### src/rtl/mcc_pkg.sv
// Shared encodings for the multi-cycle MIPS control unit: states, opcode/func fields,
// ALU operation codes and datapath mux selects.
package mcc_pkg;

   typedef enum logic [3:0] {
      StIf    = 4'd0,
      StId    = 4'd1,
      StExR   = 4'd2,
      StExI   = 4'd3,
      StExMa  = 4'd4,
      StExBr  = 4'd5,
      StExJ   = 4'd6,
      StMemRd = 4'd7,
      StMemWr = 4'd8,
      StWbR   = 4'd9,
      StWbI   = 4'd10,
      StWbMem = 4'd11
   } mcc_state_e;

   localparam logic [5:0] OP_RTYPE = 6'b000000;
   localparam logic [5:0] OP_LW    = 6'b100011;
   localparam logic [5:0] OP_SW    = 6'b101011;
   localparam logic [5:0] OP_BEQ   = 6'b000100;
   localparam logic [5:0] OP_BNE   = 6'b000101;
   localparam logic [5:0] OP_J     = 6'b000010;
   localparam logic [5:0] OP_ADDI  = 6'b001000;
   localparam logic [5:0] OP_ADDIU = 6'b001001;
   localparam logic [5:0] OP_SLTI  = 6'b001010;
   localparam logic [5:0] OP_ANDI  = 6'b001100;
   localparam logic [5:0] OP_ORI   = 6'b001101;
   localparam logic [5:0] OP_LUI   = 6'b001111;

   localparam logic [5:0] FN_SLL  = 6'b000000;
   localparam logic [5:0] FN_SRL  = 6'b000010;
   localparam logic [5:0] FN_SRA  = 6'b000011;
   localparam logic [5:0] FN_ADD  = 6'b100000;
   localparam logic [5:0] FN_ADDU = 6'b100001;
   localparam logic [5:0] FN_SUB  = 6'b100010;
   localparam logic [5:0] FN_SUBU = 6'b100011;
   localparam logic [5:0] FN_AND  = 6'b100100;
   localparam logic [5:0] FN_OR   = 6'b100101;
   localparam logic [5:0] FN_XOR  = 6'b100110;
   localparam logic [5:0] FN_NOR  = 6'b100111;
   localparam logic [5:0] FN_SLT  = 6'b101010;
   localparam logic [5:0] FN_SLTU = 6'b101011;

   localparam logic [3:0] ALU_ADD  = 4'd0;
   localparam logic [3:0] ALU_SUB  = 4'd1;
   localparam logic [3:0] ALU_AND  = 4'd2;
   localparam logic [3:0] ALU_OR   = 4'd3;
   localparam logic [3:0] ALU_XOR  = 4'd4;
   localparam logic [3:0] ALU_NOR  = 4'd5;
   localparam logic [3:0] ALU_SLT  = 4'd6;
   localparam logic [3:0] ALU_SLTU = 4'd7;
   localparam logic [3:0] ALU_SLL  = 4'd8;
   localparam logic [3:0] ALU_SRL  = 4'd9;
   localparam logic [3:0] ALU_SRA  = 4'd10;
   localparam logic [3:0] ALU_LUI  = 4'd11;

   localparam logic [1:0] SRCB_B      = 2'd0;
   localparam logic [1:0] SRCB_FOUR   = 2'd1;
   localparam logic [1:0] SRCB_IMM    = 2'd2;
   localparam logic [1:0] SRCB_IMM_SH = 2'd3;

   localparam logic [1:0] PCSRC_ALU    = 2'd0;
   localparam logic [1:0] PCSRC_ALUOUT = 2'd1;
   localparam logic [1:0] PCSRC_JUMP   = 2'd2;

   function automatic logic [3:0] imm_alu_ctr(input logic [5:0] op);
      case (op)
         OP_SLTI: return ALU_SLT;
         OP_ANDI: return ALU_AND;
         OP_ORI:  return ALU_OR;
         OP_LUI:  return ALU_LUI;
         default: return ALU_ADD;
      endcase
   endfunction

endpackage

### src/rtl/multi_cycle_ctrl_alu_func_decode.sv
// R-type function field decoder: ALU operation, shamt select and legality of func.
module alu_func_decode
   import mcc_pkg::*;
#(
   parameter int unsigned FUNC_W   = 6,
   parameter int unsigned ALUCTR_W = 4
) (
   input  logic [FUNC_W-1:0]   i_func,
   output logic [ALUCTR_W-1:0] o_alu_ctr,
   output logic                o_shift,
   output logic                o_func_valid
);

   always_comb begin
      o_alu_ctr    = ALU_ADD;
      o_shift      = 1'b0;
      o_func_valid = 1'b1;
      case (i_func)
         FN_ADD, FN_ADDU: o_alu_ctr = ALU_ADD;
         FN_SUB, FN_SUBU: o_alu_ctr = ALU_SUB;
         FN_AND:          o_alu_ctr = ALU_AND;
         FN_OR:           o_alu_ctr = ALU_OR;
         FN_XOR:          o_alu_ctr = ALU_XOR;
         FN_NOR:          o_alu_ctr = ALU_NOR;
         FN_SLT:          o_alu_ctr = ALU_SLT;
         FN_SLTU:         o_alu_ctr = ALU_SLTU;
         FN_SLL: begin
            o_alu_ctr = ALU_SLL;
            o_shift   = 1'b1;
         end
         FN_SRL: begin
            o_alu_ctr = ALU_SRL;
            o_shift   = 1'b1;
         end
         FN_SRA: begin
            o_alu_ctr = ALU_SRA;
            o_shift   = 1'b1;
         end
         default: o_func_valid = 1'b0;
      endcase
   end

endmodule

### src/rtl/multi_cycle_ctrl.sv
// Moore-style multi-cycle MIPS control FSM (IF/ID/EX/MEM/WB).
// Define MCC_STALL_EN to add i_mem_ready and hold IF/MEM states until memory completes.
module multi_cycle_ctrl
   import mcc_pkg::*;
#(
   parameter int unsigned OP_W     = 6,
   parameter int unsigned FUNC_W   = 6,
   parameter int unsigned ALUCTR_W = 4
) (
   input  logic                i_clk,
   input  logic                i_rst,
   input  logic [OP_W-1:0]     i_op,
   input  logic [FUNC_W-1:0]   i_func,
`ifdef MCC_STALL_EN
   input  logic                i_mem_ready,
`endif
   output logic                o_pc_wr,
   output logic                o_pc_wr_eq,
   output logic                o_pc_wr_ne,
   output logic [1:0]          o_pc_src,
   output logic                o_ir_wr,
   output logic                o_iord,
   output logic                o_mem_rd,
   output logic                o_mem_wr,
   output logic                o_reg_wr,
   output logic                o_reg_dst,
   output logic                o_mem_to_reg,
   output logic                o_alu_src_a,
   output logic [1:0]          o_alu_src_b,
   output logic [ALUCTR_W-1:0] o_alu_ctr,
   output logic                o_ext_op,
   output logic                o_shift,
   output logic                o_illegal,
   output logic [3:0]          o_state
);

   mcc_state_e r_state, w_state_nxt;

   logic                w_mem_ready;
   logic [ALUCTR_W-1:0] w_func_alu;
   logic                w_func_shift;
   logic                w_func_valid;
   logic                w_is_imm_alu;
   logic                w_is_logic_imm;

`ifdef MCC_STALL_EN
   assign w_mem_ready = i_mem_ready;
`else
   assign w_mem_ready = 1'b1;
`endif

   alu_func_decode #(
      .FUNC_W   (FUNC_W),
      .ALUCTR_W (ALUCTR_W)
   ) u_func_dec (
      .i_func       (i_func),
      .o_alu_ctr    (w_func_alu),
      .o_shift      (w_func_shift),
      .o_func_valid (w_func_valid)
   );

   assign w_is_logic_imm = (i_op == OP_ANDI) || (i_op == OP_ORI) || (i_op == OP_LUI);
   assign w_is_imm_alu   = w_is_logic_imm || (i_op == OP_ADDI) || (i_op == OP_ADDIU) ||
                           (i_op == OP_SLTI);

   always_ff @(posedge i_clk or posedge i_rst) begin
      if (i_rst) r_state <= StIf;
      else       r_state <= w_state_nxt;
   end

   always_comb begin
      w_state_nxt  = r_state;
      o_pc_wr      = 1'b0;
      o_pc_wr_eq   = 1'b0;
      o_pc_wr_ne   = 1'b0;
      o_pc_src     = PCSRC_ALU;
      o_ir_wr      = 1'b0;
      o_iord       = 1'b0;
      o_mem_rd     = 1'b0;
      o_mem_wr     = 1'b0;
      o_reg_wr     = 1'b0;
      o_reg_dst    = 1'b0;
      o_mem_to_reg = 1'b0;
      o_alu_src_a  = 1'b0;
      o_alu_src_b  = SRCB_B;
      o_alu_ctr    = ALU_ADD;
      o_ext_op     = 1'b1;
      o_shift      = 1'b0;
      o_illegal    = 1'b0;
      case (r_state)
         StIf: begin
            o_mem_rd    = 1'b1;
            o_alu_src_b = SRCB_FOUR;
            if (w_mem_ready) begin
               o_ir_wr     = 1'b1;
               o_pc_wr     = 1'b1;
               w_state_nxt = StId;
            end
         end
         StId: begin
            o_alu_src_b = SRCB_IMM_SH;
            w_state_nxt = StIf;
            if (i_op == OP_RTYPE) begin
               if (w_func_valid) w_state_nxt = StExR;
               else              o_illegal   = 1'b1;
            end else if (i_op == OP_LW || i_op == OP_SW) begin
               w_state_nxt = StExMa;
            end else if (i_op == OP_BEQ || i_op == OP_BNE) begin
               w_state_nxt = StExBr;
            end else if (i_op == OP_J) begin
               w_state_nxt = StExJ;
            end else if (w_is_imm_alu) begin
               w_state_nxt = StExI;
            end else begin
               o_illegal = 1'b1;
            end
         end
         StExR: begin
            o_alu_src_a = 1'b1;
            o_alu_ctr   = w_func_alu;
            o_shift     = w_func_shift;
            w_state_nxt = StWbR;
         end
         StExI: begin
            o_alu_src_a = 1'b1;
            o_alu_src_b = SRCB_IMM;
            o_alu_ctr   = imm_alu_ctr(i_op);
            o_ext_op    = ~w_is_logic_imm;
            w_state_nxt = StWbI;
         end
         StExMa: begin
            o_alu_src_a = 1'b1;
            o_alu_src_b = SRCB_IMM;
            w_state_nxt = (i_op == OP_LW) ? StMemRd : StMemWr;
         end
         StExBr: begin
            o_alu_src_a = 1'b1;
            o_alu_ctr   = ALU_SUB;
            o_pc_src    = PCSRC_ALUOUT;
            o_pc_wr_eq  = (i_op == OP_BEQ);
            o_pc_wr_ne  = (i_op == OP_BNE);
            w_state_nxt = StIf;
         end
         StExJ: begin
            o_pc_src    = PCSRC_JUMP;
            o_pc_wr     = 1'b1;
            w_state_nxt = StIf;
         end
         StMemRd: begin
            o_iord   = 1'b1;
            o_mem_rd = 1'b1;
            if (w_mem_ready) w_state_nxt = StWbMem;
         end
         StMemWr: begin
            o_iord   = 1'b1;
            o_mem_wr = 1'b1;
            if (w_mem_ready) w_state_nxt = StIf;
         end
         StWbR: begin
            o_reg_wr    = 1'b1;
            o_reg_dst   = 1'b1;
            w_state_nxt = StIf;
         end
         StWbI: begin
            o_reg_wr    = 1'b1;
            w_state_nxt = StIf;
         end
         StWbMem: begin
            o_reg_wr     = 1'b1;
            o_mem_to_reg = 1'b1;
            w_state_nxt  = StIf;
         end
         default: w_state_nxt = StIf;
      endcase
      // Reset is asynchronous, so strobes must drop combinationally, not on the next edge.
      if (i_rst) begin
         o_pc_wr    = 1'b0;
         o_pc_wr_eq = 1'b0;
         o_pc_wr_ne = 1'b0;
         o_ir_wr    = 1'b0;
         o_mem_wr   = 1'b0;
         o_reg_wr   = 1'b0;
         o_illegal  = 1'b0;
      end
   end

   assign o_state = r_state;

endmodule

### config.mk
export PLATFORM = ihp-sg13g2
export DESIGN_NAME = multi_cycle_ctrl
export DESIGN_NICKNAME = d
export VERILOG_FILES = /design/src/rtl/mcc_pkg.sv /design/src/rtl/multi_cycle_ctrl_alu_func_decode.sv /design/src/rtl/multi_cycle_ctrl.sv
export SDC_FILE = /design/constraint.sdc
export NUM_CORES = 1
export LEC_CHECK = 0
export BUFFER_PORTS_ARGS = -buffer_cell sg13g2_buf_1
export CAP_MARGIN = 20
export CORE_AREA = 22 22 85 88
export CTS_CLUSTER_SIZE = 4
export DETAILED_ROUTE_END_ITERATION = 6
export DIE_AREA = 0 0 107 110
export HOLD_SLACK_MARGIN = 0.03
export SLEW_MARGIN = 20
export SYNTH_ARGS = -nofsm -noshare
export SYNTH_HDL_FRONTEND = slang
export SYNTH_SLANG_ARGS = --single-unit
export TNS_END_PERCENT = 10
### constraint.sdc
create_clock -name i_clk -period 1 [get_ports i_clk]
set_input_delay 0.1 -clock i_clk [delete_from_list [all_inputs] [get_ports i_clk]]
set_output_delay 0.1 -clock i_clk [all_outputs]
set_load 0.01 [all_outputs]
==> tab_implementation.tex, run 1 <==
\begin{tabular}{lr}
\hline
Metric & Value \\
\hline
\multicolumn{2}{l}{\textbf{Clocking}} \\
Maximum clock path buffer count & 2 \\
Clock latency on the worst-skew pair & 0.13 ns \\
Clock tree root driver cell & sg13g2\_buf\_2 \\
Inserted Clock Buffers & 3 \\
Clock slew seen by the registers of the worst setup and hold paths & 0.03 ns \\
CTS Hold Bufs & 0 \\
TritonCTS clock tree & built \\
TritonCTS sink count & 4 \\
H-tree Lvls & 1 \\
\multicolumn{2}{l}{\textbf{Yosys}} \\
Register bit count reported by yosys & 4 \\
Largest family of logic cells by synthesized area & simple AND/OR/NAND/NOR gates \\
Cell accounting for the most synthesized area & sg13g2\_dfrbpq\_1 \\
Share of cell area taken by muxes after synthesis & 1.34\% \\
Simple-gate share of the synthesized area & 50.1\% \\
Mean area per synthesized cell & 11.2 um\^{}2 \\
Cells after synthesis & 121 \\
Warnings from Yosys & 1 \\
Post-synth design cell area & 1360 um\^{}2 \\
Parity-gate share of the synthesized area counting xor and xnor cells & 3.20\% \\
Most repeated cell in the gate-level netlist after synthesis & sg13g2\_nor2\_1 \\
Number of nets in the synthesized netlist & 135 \\
Top cell types by occurrence after synthesis & 14 x sg13g2\_nor2\_1, 12 x sg13g2\_o21ai\_1 \\
Proportion of synthesized chip area in sequential cells & 14.4\% \\
Yosys top cell area share & 14.4\% \\
Cell types with the largest area share after synthesis & sg13g2\_dfrbpq\_1 14\%, sg13g2\_o21ai\_1 8.0\%, sg13g2\_nor2\_1 7.5\% \\
Area fraction in compound gates after synthesis & 17.9\% \\
Synth cell types & 32 \\
Main synth FF type & sg13g2\_dfrbpq\_1 \\
\multicolumn{2}{l}{\textbf{Run status}} \\
Status & complete, but fails checks \\
Violated checks & setup timing \\
\multicolumn{2}{l}{\textbf{Power}} \\
Net switching power of the design & 0.000454 W \\
Share of total power consumed by net switching & 41.9\% \\
Pwr/cell area & 597 nW/um\^{}2 \\
IR drop worst, VDD & 4470 uV \\
Internal power & 0.000628 W \\
P\_leak & 144 nW \\
Gate power share & 62.3\% \\
Relative contribution of sequential cells to total power & 29.0\% \\
Clk network pwr share & 8.7\% \\
\multicolumn{2}{l}{\textbf{Critical path}} \\
Delay of the slowest cell on the worst path & 0.20 ns \\
Arr. time, crit path & 1.00 ns \\
Required time at the worst-slack endpoint & 0.90 ns \\
Cell chain of the critical path & buf\_2, nor2\_2, buf\_1, nand2b\_1, a21oi\_1, buf\_2 \\
Max FO, Critical Path & 6 \\
Critical Path Sink Type & output port \\
Worst flop-to-flop path startpoint & o\_state[0]\$\_DFF\_PP0\_ \\
CP Launch Type & flip-flop \\
Worst r2r path cells & 6 \\
Library cell appearing most often on the critical path & sg13g2\_buf\_2 \\
Critical setup path kind & flip-flop to output port \\
FF-to-FF setup slack & 0.08 ns \\
CP max-delay cell & sg13g2\_dfrbpq\_2 \\
Reg-to-reg critical path endpoint & o\_state[1]\$\_DFF\_PP0\_ \\
\multicolumn{2}{l}{\textbf{Floorplanning}} \\
Placeable core region & 4040 um\^{}2 \\
Std cell rows & 17 \\
Ports placed on the boundary & 40 \\
Die width & 107 um \\
Die boundary height & 110 um \\
Initial Util & 33.6\% \\
\# Taps & 0 \\
Die outline area & 11,800 um\^{}2 \\
\multicolumn{2}{l}{\textbf{Drt}} \\
Final Routed Wirelength & 4010 um \\
Detail Route Metal4 WL & 34 um \\
Wl on Metal2 & 2420 um \\
Detailed-routed wire length on Metal3 & 1560 um \\
Antenna Violating Nets Remaining & 0 \\
First-pass DRT Iterations & 4 \\
Via count of the routed design & 988 \\
Wire length per cell & 22.3 um \\
DRC viols & 0 \\
Post-DR vias/cell & 5.49 \\
Number of DRC violations after detailed-routing iteration 0 & 48 \\
\multicolumn{2}{l}{\textbf{Layout}} \\
P\&R area growth vs syn & 33.4\% \\
Largest register FFs & 4 \\
Share of cells above drive strength 1 & 21.1\% \\
Cell area after layout & 1810 um\^{}2 \\
Number of antenna cells inserted & 0 \\
\# nets final & 196 \\
Filler Cell Count & 277 \\
\multicolumn{2}{l}{\textbf{Timing}} \\
Crit path time final & 1.10 ns \\
Slew Viols, Final & 0 \\
Number of max-fanout violations in the final report & 0 \\
Sum of negative setup slack & -0.367 ns \\
Final hold viol count & 0 \\
Max Fclk & 908 MHz \\
Worst clock skew & 0.00128 ns \\
Slew at the pin closest to its max-slew limit & 0.173 ns \\
Worst relative slew slack & 93.1\% \\
Final Cycle Share & 110\% \\
Worst path setup slack after routing & -0.101 ns \\
Unrepaired setup endpoints after global routing & true \\
Number of setup violations in the final report & 7 \\
\multicolumn{2}{l}{\textbf{Worst hold path}} \\
Hold path endpoint & o\_state[0]\$\_DFF\_PP0\_ \\
Worst hold-check path type & primary input to flip-flop \\
Min-Delay Path Depth & 3 \\
Startpoint of the most critical hold path & i\_op[4] \\
\multicolumn{2}{l}{\textbf{Placement}} \\
Total half-perimeter wirelength after legalization and detailed placement & 3300 um \\
Placement-stage cell area & 1630 um\^{}2 \\
Buffers on Ports & 39 \\
Weighted congestion reported at the end of routability-driven placement & 0.513 \\
\multicolumn{2}{l}{\textbf{Global routing}} \\
Pin count of the biggest net entering global routing & 9 \\
Antenna violations before repair & 0 \\
Congestion Overflow GR & 0 \\
Overall fraction of global-route tracks in use & 4.53\% \\
Global-route wire length before repair & 6000 um \\
Via count of the first global-routing pass & 962 \\
\multicolumn{2}{l}{\textbf{Run}} \\
Max-Cap Viols & 0 \\
\hline
\end{tabular}
-- worst max-delay path by stage --
stage	startpoint	end	slack (ns)	cells after the start
3_5_place_dp	i_op[1]	o_state[1]$_DFF_PP0_	0.03	6
6_report	o_state[0]$_DFF_PP0_	o_mem_rd	-0.10	6
3_3_place_gp	o_state[2]$_DFF_PP0_	o_pc_wr	0.06	6
4_1_cts	o_state[0]$_DFF_PP0_	o_alu_ctr[3]	-0.05	5
5_1_grt	o_state[0]$_DFF_PP0_	o_mem_rd	-0.13	6
2_1_floorplan	o_state[0]$_DFF_PP0_	o_alu_ctr[3]	0.06	6
-- cells by family (layout without fill, tap and decap cells) --
kind of cell    after synthesis  in the layout
mux                           1              1
compound gates               25             25
simple gates                 74             74
flops                         4              4
buf+inv                      14             73
xor+xnor                      3              3
-- power groups by stage --
stage | clock network [W] | logic, W | registers, W
2_1_floorplan | 0 | 0.000436 | 0.000321
5_1_grt | 0.0000994 | 0.000732 | 0.000319
6_report | 0.0000938 | 0.000674 | 0.000314
4_1_cts | 0.0000949 | 0.000590 | 0.000314
3_3_place_gp | 0 | 0.000564 | 0.000307
3_5_place_dp | 0 | 0.000573 | 0.000311
-- placed cells by master (no fill, tap or decap), types with 3 or more instances in the layout --
master	n
sg13g2_a21oi_1	7
sg13g2_and2_1	5
sg13g2_buf_1	44
sg13g2_buf_2	20
sg13g2_inv_1	6
sg13g2_nand2_1	7
sg13g2_nand2b_1	8
sg13g2_nand3_1	9
sg13g2_nor2_1	13
sg13g2_nor2_2	3
sg13g2_nor2b_1	6
sg13g2_nor3_1	8
sg13g2_o21ai_1	12
-- final cells by class --
cell class	count	area [um^2]	area share, %
inverters	7	39.9	2.20
flip-flops and latches	4	200	11.0
repair buffers	63	521	28.7
multi-input cells	103	1030	56.6
clock buffers	3	27.2	1.50
-- per-layer routing --
metal	share of wire, %	track usage (%)
Metal2	60	12.9
Metal3	39	5.99
Metal4	0.85	0
Metal5	0	0
-- critical path: cells and delay by family (launching register included) --
family | cells | cell delay [ns]
AOI/OAI and AO/OA | 1 | 0.12
and+or+nand+nor | 2 | 0.21
DFF | 1 | 0.20
buffers and inverters | 3 | 0.34
-- stage by stage --
stage	setup WS, ns	power, W	utilization [%]	hold WS (ns)	std cells
after detailed placement	0.0280	0.000884	40.4	0.436	171
after floorplan	0.0621	0.000757	-	0.231	121
after CTS	-0.0472	0.000999	41.9	0.297	175
after global placement	0.0593	0.000871	40.4	0.425	171
after global routing	-0.126	0.00115	44.9	0.321	180
final	-0.101	0.00108	44.9	0.312	180
-- repair_timing --
item / 4_1_cts / 5_1_grt
cloned: 0 / 0
setup buffers: 1 / 5
endpoints found under the hold margin: 0 / 0
gates resized for setup: 11 / 21
pin swaps: 3 / 5
setup endpoints to repair: 16 / 19
(Power assumes the default switching activity.)
==> run 2, diff against run 1 <==
Settings changed: PLACE_DENSITY_LB_ADDON from default to 0.2.
==> run 2 against run 1 <==
Net effect: the run still ends with setup timing unresolved; combinational power is 3.9% lower; first-iteration DRC count is 48% higher; wire length is 4.6% lower; critical path depth is 1 lower; clock skew hardly changed; fmax is 4.5% higher; cell area is 1.9% lower; sequential share of layout area is 0.11 points higher; count of clock-buffer cells in the layout stayed put; total power is 2.2% lower; global-route usage is 0.063 points higher; sequential cell count stayed put.
==> tab_implementation.tex, run 2 (synthesis results as in run 1) <==
\begin{tabular}{lr}
\hline
Metric & Value \\
\hline
\multicolumn{2}{l}{\textbf{Timing}} \\
Max Fclk & 950 MHz (+4.5\%) \\
Worst relative slew slack & 93.3\% (+0.21 points) \\
Worst path setup slack after routing & -0.0529 ns (+0.0478 ns) \\
Unrepaired setup endpoints after global routing & true \\
Final hold viol count & 0 (unchanged) \\
Number of max-fanout violations in the final report & 0 (unchanged) \\
Slew at the pin closest to its max-slew limit & 0.167 ns (-0.00516 ns) \\
Worst clock skew & 0.000857 ns (-0.000422 ns) \\
Worst hold slack & 0.292 ns (-0.0201 ns) \\
Number of setup violations in the final report & 6 (-1) \\
Crit path time final & 1.05 ns (-0.0478 ns) \\
Final Cycle Share & 105\% (-4.8 points) \\
Slew Viols, Final & 0 (unchanged) \\
\multicolumn{2}{l}{\textbf{Placement}} \\
Placement-stage cell area & 1660 um\^{}2 (+1.7\%) \\
Total half-perimeter wirelength after legalization and detailed placement & 3270 um (-0.95\%) \\
Buffers on Ports & 39 (unchanged) \\
Number of placed cells counting well taps & 174 (+1.8\%) \\
Weighted congestion reported at the end of routability-driven placement & 0.523 (+1.9\%) \\
\multicolumn{2}{l}{\textbf{Power}} \\
Pwr/cell area & 595 nW/um\^{}2 (-0.34\%) \\
P\_leak & 143 nW (-0.59\%) \\
IR drop worst, VDD & 3420 uV (-23\%) \\
\multicolumn{2}{l}{\textbf{Global routing}} \\
Via count of the first global-routing pass & 991 (+3.0\%) \\
Pin count of the biggest net entering global routing & 9 (unchanged) \\
Congestion Overflow GR & 0 (unchanged) \\
Antenna violations before repair & 0 (unchanged) \\
Overall fraction of global-route tracks in use & 4.59\% (+0.063 points) \\
Global-route wire length before repair & 6060 um (+1.1\%) \\
\multicolumn{2}{l}{\textbf{Floorplanning}} \\
Placeable core region & 4040 um\^{}2 (unchanged) \\
Ports placed on the boundary & 40 (unchanged) \\
Initial Util & 33.6\% (unchanged) \\
Die width & 107 um (unchanged) \\
Std cell rows & 17 (unchanged) \\
Die outline area & 11,800 um\^{}2 (unchanged) \\
Die boundary height & 110 um (unchanged) \\
\# Taps & 0 (unchanged) \\
\multicolumn{2}{l}{\textbf{Drt}} \\
Via count of the routed design & 961 (-2.7\%) \\
Wire length per cell & 21.5 um (-3.6\%) \\
First-pass DRT Iterations & 4 (unchanged) \\
DRC viols & 0 (unchanged) \\
Wl on Metal2 & 2220 um (-8.1\%) \\
Antenna Violating Nets Remaining & 0 (unchanged) \\
Final Routed Wirelength & 3830 um (-4.6\%) \\
Number of DRC violations after detailed-routing iteration 0 & 71 (+48\%) \\
Post-DR vias/cell & 5.40 (-1.6\%) \\
Detailed-routed wire length on Metal3 & 1510 um (-3.0\%) \\
Detail Route Metal4 WL & 91 um (+170\%) \\
\multicolumn{2}{l}{\textbf{Worst hold path}} \\
Worst hold-check path type & primary input to flip-flop \\
Hold path endpoint & o\_state[0]\$\_DFF\_PP0\_ \\
Min-Delay Path Depth & 3 (unchanged) \\
Startpoint of the most critical hold path & i\_op[4] \\
\multicolumn{2}{l}{\textbf{Critical path}} \\
Critical setup path kind & flip-flop to output port \\
Worst r2r path cells & 4 (-2) \\
Required time at the worst-slack endpoint & 0.90 ns (about the same) \\
Worst flop-to-flop path startpoint & o\_state[1]\$\_DFF\_PP0\_ \\
Critical Path Sink Type & output port \\
CP Launch Type & flip-flop \\
Max FO, Critical Path & 4 (-2) \\
Arr. time, crit path & 0.95 ns (-0.05 ns) \\
Reg-to-reg critical path endpoint & o\_state[0]\$\_DFF\_PP0\_ \\
FF-to-FF setup slack & 0.16 ns (+0.08 ns) \\
\multicolumn{2}{l}{\textbf{Layout}} \\
Number of antenna cells inserted & 0 (unchanged) \\
P\&R area growth vs syn & 30.8\% \\
\# nets final & 194 (-1.0\%) \\
Largest register FFs & 4 (unchanged) \\
Share of cells above drive strength 1 & 19.1\% (-2.0 points) \\
Post-Layout Cell Count & 178 (-1.1\%) \\
Most common library cell in the layout ignoring fill and taps & sg13g2\_buf\_1 \\
Commonest cells after routing, fill and taps aside & 43 x sg13g2\_buf\_1, 18 x sg13g2\_buf\_2, 13 x sg13g2\_nor2\_1, 12 x sg13g2\_o21ai\_1 \\
Final standard cell utilization of the core & 44.0\% (-0.85 points) \\
Cell area after layout & 1780 um\^{}2 (-1.9\%) \\
\multicolumn{2}{l}{\textbf{Clocking}} \\
Inserted Clock Buffers & 3 (unchanged) \\
TritonCTS clock tree & built \\
Clock tree root driver cell & sg13g2\_buf\_2 \\
TritonCTS sink count & 4 (unchanged) \\
H-tree Lvls & 1 (unchanged) \\
Clock slew seen by the registers of the worst setup and hold paths & 0.03 ns (about the same) \\
Clock latency on the worst-skew pair & 0.13 ns (about the same) \\
CTS Hold Bufs & 0 (unchanged) \\
Maximum clock path buffer count & 2 (unchanged) \\
\multicolumn{2}{l}{\textbf{Run}} \\
Max-Cap Viols & 0 (unchanged) \\
\multicolumn{2}{l}{\textbf{Run status}} \\
Violated checks & setup timing \\
Status & complete, but fails checks \\
\hline
\end{tabular}
-- run 2: cell count changes in the layout (fill, tap and decap cells not counted), sizes merged --
cell  change
buf       -2
-- run 2: per-stage QoR --
step | TNS, ns | power [W] | setup WS, ns
global route | -0.883 | 0.00114 | -0.122
CTS | -0.184 | 0.00104 | -0.0463
detailed placement | 0 | 0.000890 | 0.0377
finish | -0.135 | 0.00106 | -0.0529
floorplan | 0 | 0.000757 | 0.0621
global placement | 0 | 0.000882 | 0.0378
-- run 2: layer usage --
metal   GRT usage [%]  vias to the layer above  share of wire, %
Metal1              -                      531                 -
Metal2           12.8                      408                58
Metal3           6.31                       22                39
Metal4              0                        0               2.4
Metal5              0                        -                 0
-- run 2: worst max-delay path by stage --
stage                                     from            to  slack (ns)  cells past startpoint
after global routing      o_state[0]$_DFF_PP0_  o_alu_ctr[3]       -0.12                      5
after global placement    o_state[0]$_DFF_PP0_    o_pc_wr_ne        0.04                      6
final                     o_state[0]$_DFF_PP0_  o_alu_ctr[3]       -0.05                      5
after detailed placement  o_state[0]$_DFF_PP0_    o_pc_wr_ne        0.04                      6
after CTS                 o_state[0]$_DFF_PP0_  o_alu_ctr[0]       -0.05                      6
after floorplan           o_state[0]$_DFF_PP0_  o_alu_ctr[3]        0.06                      6
-- run 2: what timing repair did --
action / in CTS / in global routing
pin swaps: 1 / 4
setup endpoints to repair: 17 / 17
setup buffers: 1 / 0
resized for setup: 14 / 11
-- run 2: final cells by class --
type | count | area [um^2]
Clock buffer | 3 | 27.2
Fill cell | 288 | 2260
Inverter | 7 | 39.9
Multi-Input combinational cell | 103 | 1010
Sequential cell | 4 | 198
Timing Repair Buffer | 61 | 501
-- run 2: worst max-delay path, cell delays in order (launching register included) --
cell and delay, ns:
sg13g2_dfrbpq_2 0.20, sg13g2_nand2b_1 0.10, sg13g2_or4_1 0.24, sg13g2_nor3_2 0.10, sg13g2_nand2b_1 0.09, sg13g2_buf_2 0.09
-- run 2: power breakdown --
| group | switching (W) | total [W] | internal (W) |
|---|---|---|---|
| Sequential | 0.0000300 | 0.000311 | 0.000281 |
| Clock | 0.0000401 | 0.0000987 | 0.0000585 |
| Combinational | 0.000355 | 0.000648 | 0.000294 |
